`config.mk`:
```
export PLATFORM = asap7
export DESIGN_NAME = multicycle_ctrl
export DESIGN_NICKNAME = d
export VERILOG_FILES = /design/src/rtl/ctrl_pkg.sv /design/src/rtl/alu_dec.sv /design/src/rtl/multicycle_ctrl.sv
export SDC_FILE = /design/constraint.sdc
export NUM_CORES = 1
export LEC_CHECK = 0
export BUFFER_PORTS_ARGS = -buffer_cell BUFx2_ASAP7_75t_R
export CORE_MARGIN = 1.5
export CORE_UTILIZATION = 47
export CORNER = TC
export CTS_BUF_LIST = BUFx8_ASAP7_75t_R
export DETAILED_ROUTE_END_ITERATION = 6
export MAX_ROUTING_LAYER = M5
export PLACE_DENSITY = 0.78
export SETUP_SLACK_MARGIN = 20.0
export SLEW_MARGIN = 20
export SYNTH_ARGS = -nofsm -noshare
export SYNTH_HDL_FRONTEND = slang
export SYNTH_SLANG_ARGS = --single-unit
```
`constraint.sdc`:
```
# times in ps, capacitances in fF
create_clock -name clk -period 250 [get_ports clk]
set_input_delay 25 -clock clk [delete_from_list [all_inputs] [get_ports clk]]
set_output_delay 25 -clock clk [all_outputs]
set_load 10 [all_outputs]
```
`src/rtl/ctrl_pkg.sv`:
```
`default_nettype none
// +----------------------------------------------------------------------+
// | ctrl_pkg : shared types and encodings for the multicycle controller  |
// | Revision : 1.0                                                       |
// +----------------------------------------------------------------------+
package ctrl_pkg;

   typedef enum logic [2:0] {
      FETCH  = 3'd0,
      DECODE = 3'd1,
      EXEC   = 3'd2,
      MEM    = 3'd3,
      WB     = 3'd4,
      TRAP   = 3'd5
   } state_t;

   localparam logic [6:0] c_op_rtype  = 7'b0110011;
   localparam logic [6:0] c_op_ialu   = 7'b0010011;
   localparam logic [6:0] c_op_load   = 7'b0000011;
   localparam logic [6:0] c_op_store  = 7'b0100011;
   localparam logic [6:0] c_op_branch = 7'b1100011;
   localparam logic [6:0] c_op_jal    = 7'b1101111;

   localparam logic [1:0] c_regsel_alu = 2'b00;
   localparam logic [1:0] c_regsel_mem = 2'b01;
   localparam logic [1:0] c_regsel_pc4 = 2'b10;

   localparam logic [3:0] c_alu_add  = 4'b0000;
   localparam logic [3:0] c_alu_sub  = 4'b0001;
   localparam logic [3:0] c_alu_and  = 4'b0010;
   localparam logic [3:0] c_alu_or   = 4'b0011;
   localparam logic [3:0] c_alu_xor  = 4'b0100;
   localparam logic [3:0] c_alu_sll  = 4'b0101;
   localparam logic [3:0] c_alu_srl  = 4'b0110;
   localparam logic [3:0] c_alu_sra  = 4'b0111;
   localparam logic [3:0] c_alu_slt  = 4'b1000;
   localparam logic [3:0] c_alu_sltu = 4'b1001;

   // Opcode/funct3 combinations that are allowed to proceed past DECODE.
   function automatic logic decode_legal(input logic [6:0] op, input logic [2:0] f3);
      case (op)
         c_op_rtype, c_op_ialu, c_op_jal: return 1'b1;
         c_op_load, c_op_store:           return f3 == 3'b010;
         c_op_branch:                     return (f3 == 3'b000) || (f3 == 3'b001);
         default:                         return 1'b0;
      endcase
   endfunction

endpackage
`default_nettype wire

```
`src/rtl/alu_dec.sv`:
```
`default_nettype none
// +----------------------------------------------------------------------+
// | alu_dec : funct3/funct7[5] to ALUControl decode for R and I types    |
// | Revision : 1.0                                                       |
// +----------------------------------------------------------------------+
module alu_dec
   import ctrl_pkg::*;
(
   input  logic [2:0] funct3,
   input  logic       funct7_5,
   input  logic       is_rtype,
   output logic [3:0] alu_ctrl
);

   always_comb begin
      alu_ctrl = c_alu_add;
      case (funct3)
         // funct7[5] only means SUB for register-register ops; ADDI ignores it.
         3'b000:  alu_ctrl = (is_rtype && funct7_5) ? c_alu_sub : c_alu_add;
         3'b001:  alu_ctrl = c_alu_sll;
         3'b010:  alu_ctrl = c_alu_slt;
         3'b011:  alu_ctrl = c_alu_sltu;
         3'b100:  alu_ctrl = c_alu_xor;
         3'b101:  alu_ctrl = funct7_5 ? c_alu_sra : c_alu_srl;
         3'b110:  alu_ctrl = c_alu_or;
         default: alu_ctrl = c_alu_and;
      endcase
   end

endmodule
`default_nettype wire

```
`src/rtl/multicycle_ctrl.sv`:
```
`default_nettype none
// +----------------------------------------------------------------------+
// | multicycle_ctrl : FETCH/DECODE/EXEC/MEM/WB control FSM with trap     |
// | Revision : 1.0                                                       |
// +----------------------------------------------------------------------+
module multicycle_ctrl
   import ctrl_pkg::*;
#(
   parameter int MEM_TIMEOUT = 15,
   parameter int XLEN        = 32
) (
   input  logic            clk,
   input  logic            reset,
   input  logic [XLEN-1:0] instr,
   input  logic            mem_ready,
   input  logic            alu_zero,
   output logic            ir_we,
   output logic            pc_we,
   output logic            PCsel,
   output logic            we,
   output logic            mem_re,
   output logic            mem_we,
   output logic            rs2sel,
   output logic [1:0]      regsel,
   output logic [3:0]      ALUControl,
   output logic            illegal
);

   localparam int WAIT_W = $clog2(MEM_TIMEOUT + 1);

   state_t            state_q, state_d;
   logic [XLEN-1:0]   ir_q, ir_d;
   logic [WAIT_W-1:0] wait_q, wait_d;

   logic [6:0] opcode;
   logic [2:0] funct3;
   logic       waiting;
   logic       timeout;
   logic       br_taken;
   logic [3:0] dec_alu;
   logic       unused_ir;

   assign opcode    = ir_q[6:0];
   assign funct3    = ir_q[14:12];
   assign unused_ir = ^{ir_q[XLEN-1:31], ir_q[29:15], ir_q[11:7]};

   assign waiting  = ((state_q == FETCH) || (state_q == MEM)) && !mem_ready;
   assign timeout  = waiting && (wait_q == WAIT_W'(MEM_TIMEOUT - 1));
   assign br_taken = ((funct3 == 3'b000) && alu_zero) || ((funct3 == 3'b001) && !alu_zero);

   alu_dec u_alu_dec (
      .funct3   (funct3),
      .funct7_5 (ir_q[30]),
      .is_rtype (opcode == c_op_rtype),
      .alu_ctrl (dec_alu)
   );

   always_ff @(posedge clk or posedge reset) begin
      if (reset) begin
         state_q <= FETCH;
         ir_q    <= '0;
         wait_q  <= '0;
      end else begin
         state_q <= state_d;
         ir_q    <= ir_d;
         wait_q  <= wait_d;
      end
   end

   always_comb begin
      state_d = state_q;
      ir_d    = ir_q;
      wait_d  = '0;
      case (state_q)
         FETCH: begin
            if (mem_ready) begin
               ir_d    = instr;
               state_d = DECODE;
            end else if (timeout) begin
               state_d = TRAP;
            end
         end
         DECODE: state_d = decode_legal(opcode, funct3) ? EXEC : TRAP;
         EXEC: begin
            case (opcode)
               c_op_rtype, c_op_ialu:  state_d = WB;
               c_op_load, c_op_store:  state_d = MEM;
               c_op_branch, c_op_jal:  state_d = FETCH;
               default:                state_d = TRAP;
            endcase
         end
         MEM: begin
            if (mem_ready) begin
               state_d = (opcode == c_op_load) ? WB : FETCH;
            end else if (timeout) begin
               state_d = TRAP;
            end
         end
         WB:      state_d = FETCH;
         default: state_d = TRAP;
      endcase
      // Counter only advances while stalled in place; any exit clears it.
      if (waiting && !timeout) begin
         wait_d = wait_q + 1'b1;
      end
   end

   // ALU operand/op selects are only meaningful in EXEC; elsewhere they idle at ADD/readData2.
   always_comb begin
      ir_we      = 1'b0;
      pc_we      = 1'b0;
      PCsel      = 1'b0;
      we         = 1'b0;
      mem_re     = 1'b0;
      mem_we     = 1'b0;
      rs2sel     = 1'b0;
      regsel     = c_regsel_alu;
      ALUControl = c_alu_add;
      illegal    = 1'b0;
      if (!reset) begin
         case (state_q)
            FETCH: begin
               mem_re = !timeout;
               if (mem_ready) begin
                  ir_we = 1'b1;
                  pc_we = 1'b1;
               end
            end
            EXEC: begin
               case (opcode)
                  c_op_rtype: ALUControl = dec_alu;
                  c_op_ialu: begin
                     rs2sel     = 1'b1;
                     ALUControl = dec_alu;
                  end
                  c_op_load, c_op_store: rs2sel = 1'b1;
                  c_op_branch: begin
                     ALUControl = c_alu_sub;
                     pc_we      = br_taken;
                     PCsel      = br_taken;
                  end
                  c_op_jal: begin
                     we     = 1'b1;
                     regsel = c_regsel_pc4;
                     pc_we  = 1'b1;
                     PCsel  = 1'b1;
                  end
                  default: ;
               endcase
            end
            MEM: begin
               if (!timeout) begin
                  mem_re = (opcode == c_op_load);
                  mem_we = (opcode == c_op_store);
               end
            end
            WB: begin
               we     = 1'b1;
               regsel = (opcode == c_op_load) ? c_regsel_mem : c_regsel_alu;
            end
            TRAP:    illegal = 1'b1;
            default: ;
         endcase
      end
   end

endmodule
`default_nettype wire

```
==> flow_summary.toml, run 1 <==
[synth]
synthArstFlopShare_pct = 100
yosys.area_share.simple_pct = 34.7
ys_seq_area_share_pct = 38.2
synth_area_leaders = "DFFASRHQNx1 38%, AND3x1 8.8%, NAND2x1 6.9%, OA21x2 6.9%, OA211x2 4.6%"
netlist_area_um2 = 17.8
yosys_warnings = 1
synth_comb_area_leader = "simple AND/OR/NAND/NOR gates"
yosys.area.top_type = "DFFASRHQNx1"
ys.flop_type = "DFFASRHQNx1"
ys_ff_latch = 18
avgSynthCellArea_um2 = 0.127
synth_compound_area_share_pct = 18.6
synthCells = 140
yosys.area_share.xor_xnor_pct = 1.80
yosysUniqueCellTypes = 23
netlist_top_cells_count = "18 x AND3x1, 18 x DFFASRHQNx1, 18 x INVx1"
synth_top_area_share_pct = 38.2
synthAdderAreaFrac_pct = 0

[clocking]
clk_path_buf_depth = 2
htreeDepth = 1
cts_tree = "built"
path_clk_slew_ps = 14
cts.root.buffer_cell = "BUFx8"
numCtsBuffers = 3
hold_buffers = 0
cts.sinks = 18
clk_latency_ps = 44

[run_status]
outcome = "finished, violations left"
violations = "negative setup slack"

[place]
numPortBuffers = 28
gp_congestion = 0.550
dp_hpwl_um = 320
placed_area_um2 = 25.0
dpl.cell_count = 256
dp_slack_ps = -21.4

[sta]
fin_crit_ps = 307
worst_hold_slack_ps = 3.63
setup_slack_ps = -56.9
max_clock_freq_ghz = 3.26
max_slew_margin_pct = 81.2
rsz0062_at_grt = "true"
slew_violations = 0
skew_ps = 1.39
setup_viol = 25
tightest_slew_ps = 60.1
fin_crit_sh_pct = 123
fin_setup_tns_ps = -614
finalHoldViolations = 0

[detailed_routing]
via_count = 1691
drc = 0
drt_first_pass_iters = 2
drtIter0Drc = 22
wl_m4_um = 37
wl_m2_um = 169
routed_wirelength_um = 487
dr_wl_m3_um = 264
via_per_inst = 6.10
antenna_left = 0
drt-wirelength-per-cell_um = 1.76

[die]
die_w_um = 9.16
die_h_um = 9.16
io_pins = 50
dieArea_um2 = 83.9
rows = 22
core_um2 = 36.2
initial_core_util_pct = 49.2

[critical_path]
crit_chain = "BUFx3 > NOR2x1 > OA211x2 > AND2x4 > NOR2x2 > OA211x2 > BUFx6f"
r2r_cells = 8
crit_type = "flop to primary output"
cp-start-kind = "flop"
cpMostUsedCell = "OA211x2"
worstPathMaxFanout = 3
critical_path.max_stage_delay_ps = 68
slowest_stage = "DFFASRHQNx1"
endpoint_kind = "primary output"
critical_path_arrival_ps = 282
required_ps = 225
cp_num_cells = 7
crit_family = "compound AO/OA/AOI/OAI gates"
crit_buf_inv = 2

[power_and_ir_drop]
power_mw = 0.654
leakagePower_nw = 32.7
power_density_nw_per_um2 = 21700
ir_drop_mv = 6.57

[global_route]
grt_pass1_vias = 1589
grt_max_degree = 19
grt_use_total_pct = 8.90
grt_first_pass_wirelength_um = 760
grt_remaining_overflow = 0

[final_layout]
area_growth_pct = 69.0
fin_cells = 277
antenna_cells = 0
final_nets = 271
final_cell_area_um2 = 30.2
drive_gt1_share_pct = 58.8
utilization_pct = 83.2

[job]
drv_cap = 0

[min_path]
hold_path_class = "primary input to flop"
min_path_cells = 2
## registers in the layout (all words and copies together) (netlist names)
| register | cells |
|---|---|
| ir_q | 11 |
| state_q | 3 |
| wait_q | 4 |
## power breakdown
part	internal, mW	leakage, nW	switching (mW)	total (mW)
Clock	0.0409	0.716	0.0264	0.0673
Combinational	0.229	28.8	0.198	0.426
Sequential	0.126	3.18	0.0346	0.161
## timing repair
action,in CTS,in global routing
pin swaps,22,14
resized for setup,71,3
setup buffers,8,8
setup endpoints to repair,27,28
cloned,2,0
## worst register-to-register path, stage delays in order (launching register included)
cell and delay [ps]:
DFFASRHQNx1 66, AND2x2 28, BUFx6f 19, INVx3 7
OR3x2 40, BUFx6f 24, BUFx12f 23, NAND2x2 12
OA21x2 24
## final cells by class
cell class | instances | area (um2)
Clock buffer | 3 | 0.525
Fill cell | 143 | 6.08
Inverter | 18 | 0.875
Multi-Input combinational cell | 99 | 11.3
Sequential cell | 18 | 6.82
Tap cell | 44 | 1.28
Tie cell | 18 | 0.787
Timing Repair Buffer | 77 | 8.59
## worst paths after layout
| path | slack [ps] | start | end |
|---|---|---|---|
| setup / recovery | -57 | state_q[1] | mem_re |
| hold / removal | 4 | instr[2] | ir_q[2] |
| setup reg to reg | -9 | state_q[1] | ir_q[30] |
| hold reg to reg | 75 | wait_q[3] | wait_q[3] |
| max in group asynchronous | 200 | reset | state_q[1] |
| min in group asynchronous | 23 | reset | state_q[2] |
## cell usage in the layout, fill, tap and decap left out
cell type	netlist	final
AND5x2	1	1
OR3x2	0	1
DFFASRHQNx1	18	18
AOI21x1	2	2
BUFx12f	0	5
OR2x6	0	1
NOR2x2	1	3
AND2x4	0	3
OR4x1	5	5
BUFx4	0	1
TIEHIx1	1	18
AND3x1	18	15
OA21x2	12	12
OR2x2	3	2
XOR2x2	2	2
BUFx3	1	37
INVx2	0	4
BUFx6f	0	20
AO21x2	0	1
OA211x2	7	7
NOR2x1	6	4
NAND2x1	14	3
OAI21x1	5	5
AO21x1	4	3
AND2x2	5	2
NAND2x2	0	11
INVx1	18	13
OR3x1	7	6
AO32x1	1	1
BUFx8	0	3
AND4x2	0	3
AND3x4	0	3
AND4x1	6	3
INVx3	0	1
BUFx2	2	14
## logic make-up after synthesis
logic type / count (synthesis)
AO/OA/AOI/OAI: 31
other: 1
buffers and inverters: 22
AND/OR/NAND/NOR: 66
XOR/XNOR: 2
flip-flops: 18
## per-layer routing
layer	track usage (%)	vias to the layer above	part of all wire, %
M4	1.52	16	7.6
M2	14.0	911	35
M6	-	0	0
M5	1.92	0	2.9
M7	-	-	0
M3	15.3	109	54
M1	-	655	-
No activity file was read; power rests on OpenSTA's default activity.
==> run 2: changes to the inputs <==
--- a/config.mk
+++ b/config.mk
@@ -14,7 +14,7 @@
 export MAX_ROUTING_LAYER = M5
 export PLACE_DENSITY = 0.78
 export SETUP_SLACK_MARGIN = 20.0
-export SLEW_MARGIN = 20
+export SKIP_CTS_REPAIR_TIMING = 1
 export SYNTH_ARGS = -nofsm -noshare
 export SYNTH_HDL_FRONTEND = slang
 export SYNTH_SLANG_ARGS = --single-unit
==> flow_summary.toml, run 2 (synthesized netlist as in run 1, its figures left out) <==
[run_status]
outcome = "finished, violations left"
violations = "negative setup slack"

[final_layout]
largest_reg_flops = 11
fill_cells = 155
area_growth_pct = 60.3
drive_gt1_share_pct = 55.4
final_nets = 262
largest-register = "ir_q"
fin_cells = 268
final_cell_mix = "35 x BUFx3, 18 x DFFASRHQNx1, 18 x TIEHIx1"
antenna_cells = 0
largestRegisters = "ir_q x11, wait_q x4, state_q x3"
final_cell_area_um2 = 28.6
final_common_cell = "BUFx3"

[sta]
max_slew_margin_pct = 81.4
finalHoldViolations = 0
setup_slack_ps = -52.1
fin_setup_tns_ps = -666
fin_crit_sh_pct = 121
tightest_slew_ps = 59.5
fin_crit_ps = 302
rsz0062_at_grt = "true"
slew_violations = 0
max_clock_freq_ghz = 3.31
skew_ps = 1.62
setup_viol = 26

[detailed_routing]
drt_first_pass_iters = 2
drc = 0
drtIter0Drc = 13
routed_wirelength_um = 434
via_per_inst = 6.07
via_count = 1628
antenna_left = 0
drt-wirelength-per-cell_um = 1.62

[critical_path]
slowest_stage = "DFFASRHQNx1"
crit_family = "compound AO/OA/AOI/OAI gates"
cpMostUsedCell = "OA211x2"
crit_buf_inv = 2
critical_path.max_stage_delay_ps = 68
crit_chain = "BUFx3 > NOR2x1 > OA211x2 > AND2x4 > NOR2x2 > OA211x2 > BUFx6f"
required_ps = 225
worstPathMaxFanout = 3
cp-start-kind = "flop"
crit_type = "flop to primary output"
critical_path_arrival_ps = 277
endpoint_kind = "primary output"

[die]
io_pins = 50
die_h_um = 9.16
rows = 22
die_w_um = 9.16
initial_core_util_pct = 49.2
core_um2 = 36.2
dieArea_um2 = 83.9

[clocking]
clk_latency_ps = 44
cts_tree = "built"
clk_path_buf_depth = 2
path_clk_slew_ps = 14
numCtsBuffers = 3
cts.sinks = 18
htreeDepth = 1
cts.root.buffer_cell = "BUFx8"

[job]
drv_cap = 0

[global_route]
grt_use_total_pct = 7.19
grt_pass1_vias = 1456
grt_max_degree = 23
grt_remaining_overflow = 0
grt_first_pass_wirelength_um = 636

[power_and_ir_drop]
ir_drop_mv = 6.00
power_frac_seq_pct = 27.0
clkPwrFrac_pct = 10.9
leakagePower_nw = 29.6
power_density_nw_per_um2 = 21300
sw_frac_of_total_pct = 39.5
comb_power_share_pct = 62.1
switchingPower_mw = 0.241
p_int_mw = 0.370

[place]
numPortBuffers = 28
dpl.cell_count = 256
placed_area_um2 = 25.0
gp_congestion = 0.550
dp_hpwl_um = 320

[min_path]
hold_path_class = "primary input to flop"
-- run 2: area by class of cell --
| cell class | instances | area (um2) | share of cell area (%) |
|---|---|---|---|
| Inverter | 18 | 0.875 | 3.06 |
| Sequential cell | 18 | 6.82 | 23.9 |
| Multi-Input combinational cell | 99 | 11.0 | 38.4 |
| Tap cell | 44 | 1.28 | 4.49 |
| Clock buffer | 3 | 0.525 | 1.83 |
| Tie cell | 18 | 0.787 | 2.75 |
| Timing Repair Buffer | 68 | 7.32 | 25.6 |
-- run 2: path summary, 6_finish.rpt --
kind,from,to,slack [ps],cells after the start
worst max register to register,ir_q[1],state_q[0],-18,6
worst min-delay path,instr[2],ir_q[2],4,2
max in group asynchronous,reset,wait_q[3],199,3
min in group asynchronous,reset,state_q[2],23,3
worst max-delay path,state_q[1],mem_re,-52,7
worst min register to register,wait_q[3],wait_q[3],74,2
-- run 2: metal layers --
layer	global-route usage, %	wire length (um)
M7	-	0
M6	-	0
M5	1.33	12
M4	1.71	34
M3	11.6	226
M2	11.9	160
-- run 2: metrics by stage --
| step | utilization (%) | hold slack [ps] | setup WS (ps) | power (mW) |
|---|---|---|---|---|
| floorplan | - | 35.7 | -7.91 | 0.386 |
| global route | 78.9 | 2.70 | -58.9 | 0.629 |
| finish | 78.9 | 3.76 | -52.1 | 0.610 |
| CTS | 70.5 | 4.01 | -70.2 | 0.549 |
| detailed placement | 69.1 | 52.3 | -21.4 | 0.482 |
| global placement | 69.1 | 52.1 | -18.7 | 0.475 |
-- run 2: power groups by stage --
stage	Sequential, mW	Combinational (mW)	Clock [mW]
2_1_floorplan	0.172	0.214	0
3_3_place_gp	0.165	0.310	0
3_5_place_dp	0.166	0.315	0
4_1_cts	0.165	0.317	0.0675
5_1_grt	0.167	0.393	0.0698
6_report	0.165	0.379	0.0667
==> run 3: changes to the inputs <==
--- a/config.mk
+++ b/config.mk
@@ -7,12 +7,13 @@
 export LEC_CHECK = 0
 export BUFFER_PORTS_ARGS = -buffer_cell BUFx2_ASAP7_75t_R
 export CORE_MARGIN = 1.5
-export CORE_UTILIZATION = 47
+export CORE_UTILIZATION = 52
 export CORNER = TC
 export CTS_BUF_LIST = BUFx8_ASAP7_75t_R
 export DETAILED_ROUTE_END_ITERATION = 6
 export MAX_ROUTING_LAYER = M5
-export PLACE_DENSITY = 0.78
+export PLACE_DENSITY = 0.82
+export RECOVER_POWER = 100
 export SETUP_SLACK_MARGIN = 20.0
 export SKIP_CTS_REPAIR_TIMING = 1
 export SYNTH_ARGS = -nofsm -noshare
==> constraint.sdc (replaced) <==
# times in ps, capacitances in fF
create_clock -name clk -period 290 [get_ports clk]
set_input_delay 29 -clock clk [delete_from_list [all_inputs] [get_ports clk]]
set_output_delay 29 -clock clk [all_outputs]
set_load 10 [all_outputs]
==> flow_summary.toml, run 3 (synthesized netlist as in run 1, its figures left out) <==
[power_and_ir_drop]
ir_drop_mv = 13.7
switchingPower_mw = 0.193
power_density_nw_per_um2 = 18300
sw_frac_of_total_pct = 40.1
comb_power_share_pct = 59.0
power_mw = 0.483
power_frac_seq_pct = 29.1
leakagePower_nw = 25.3
p_int_mw = 0.289
clkPwrFrac_pct = 11.9

[final_layout]
final_nets = 250
final_cell_area_um2 = 26.3
largest_reg_flops = 11
area_growth_pct = 47.5
fin_cells = 254
drive_gt1_share_pct = 47.6
antenna_cells = 0
final_common_cell = "BUFx3"
largestRegisters = "ir_q x11, wait_q x4, state_q x3"
final_cell_mix = "26 x BUFx3, 18 x DFFASRHQNx1, 18 x TIEHIx1"
largest-register = "ir_q"

[clocking]
clk_path_buf_depth = 2
path_clk_slew_ps = 15
cts.sinks = 18
cts_tree = "built"
numCtsBuffers = 3
cts.root.buffer_cell = "BUFx8"
clk_latency_ps = 44
htreeDepth = 1

[place]
gp_congestion = 0.516
dpl.cell_count = 237
dp_slack_ps = 3.16
placed_area_um2 = 22.9
dp_hpwl_um = 308
numPortBuffers = 28

[sta]
fin_setup_tns_ps = -165
tightest_slew_ps = 61.0
setup_slack_ps = -22.2
max_clock_freq_ghz = 3.20
finalHoldViolations = 0
rsz0062_at_grt = "true"
fin_crit_sh_pct = 108
fin_crit_ps = 312
skew_ps = 1.99
slew_violations = 0
max_slew_margin_pct = 80.9
setup_viol = 9

[die]
io_pins = 50
initial_core_util_pct = 54.0
rows = 21
die_h_um = 8.86
die_w_um = 8.86
dieArea_um2 = 78.5
core_um2 = 33.1

[detailed_routing]
via_per_inst = 6.17
via_count = 1568
drtIter0Drc = 29
drt_first_pass_iters = 3
drc = 0
drt-wirelength-per-cell_um = 1.67
antenna_left = 0
routed_wirelength_um = 423

[critical_path]
crit_buf_inv = 2
slowest_stage = "DFFASRHQNx1"
crit_family = "simple AND/OR/NAND/NOR gates"
required_ps = 261
crit_type = "flop to primary output"
critical_path_arrival_ps = 283
critical_path.max_stage_delay_ps = 68
cp-start-kind = "flop"
crit_chain = "BUFx3 > AND3x4 > AND2x4 > AND4x1 > AND3x2 > BUFx6f"
endpoint_kind = "primary output"
worstPathMaxFanout = 6

[global_route]
grt_max_degree = 23
grt_pass1_vias = 1420
grt_first_pass_wirelength_um = 627
grt_remaining_overflow = 0
grt_use_total_pct = 7.82

[min_path]
hold_path_class = "primary input to flop"

[run_status]
outcome = "finished, violations left"
violations = "negative setup slack"

[job]
drv_cap = 0
[run 3: changes by cell type in the layout (fill, tap and decap cells not counted), moves of 2 or more]
cell	delta
AND3x2	+3
NAND2x1	+6
BUFx6f	-2
BUFx12f	-3
INVx2	-3
AND4x1	+2
AND3x4	-2
AND4x2	-2
BUFx3	-9
NAND2x2	-6
INVx1	+2
[run 3: path summary, 6_finish.rpt]
check	start	to	slack, ps	depth (start not counted)
max in group asynchronous	reset	wait_q[3]	232	3
min in group asynchronous	reset	ir_q[6]	30	3
max	state_q[0]	ALUControl[3]	-22	6
min	instr[13]	ir_q[13]	8	2
min reg2reg	wait_q[3]	wait_q[3]	73	2
max reg2reg	state_q[1]	ir_q[1]	14	8
[run 3: cell type report]
cell class / count / area (um2)
clock buffer: 3 / 0.525
fill: 160 / 6.75
inverter: 18 / 0.860
multi-input combinational: 99 / 10.5
sequential: 18 / 6.82
tap: 42 / 1.22
tie: 18 / 0.787
timing repair buffer: 56 / 5.64
[run 3: layer usage]
layer / share of wire (%) / routed length, um / global-route usage, % / up-vias
M7: 0 / 0 / - / -
M6: 0 / 0 / - / 0
M5: 2.8 / 12 / 1.62 / 0
M4: 8.5 / 36 / 1.94 / 12
M3: 51 / 215 / 11.9 / 120
M2: 37 / 158 / 13.8 / 823
M1: - / - / - / 613
[run 3: stage by stage]
stage | hold WS [ps] | utilization (%)
after floorplan | 39.7 | -
after global placement | 56.2 | 69.3
after detailed placement | 56.5 | 69.3
after CTS | 8.01 | 70.9
after global routing | 6.91 | 79.6
final | 7.80 | 79.6
[run 3: worst register-to-register path: cells and delay by family, from the launching register on]
family / cells / stage delay [ps]
buf+inv: 4 / 86
simple gates: 3 / 86
flops: 1 / 63
compound gates: 1 / 25
[run 3: power by group through the flow]
stage | clock [mW] | sequential [mW] | combinational, mW
detailed placement | 0 | 0.145 | 0.226
floorplan | 0 | 0.147 | 0.180
CTS | 0.0580 | 0.144 | 0.227
global placement | 0 | 0.144 | 0.221
global route | 0.0598 | 0.142 | 0.295
finish | 0.0574 | 0.141 | 0.285
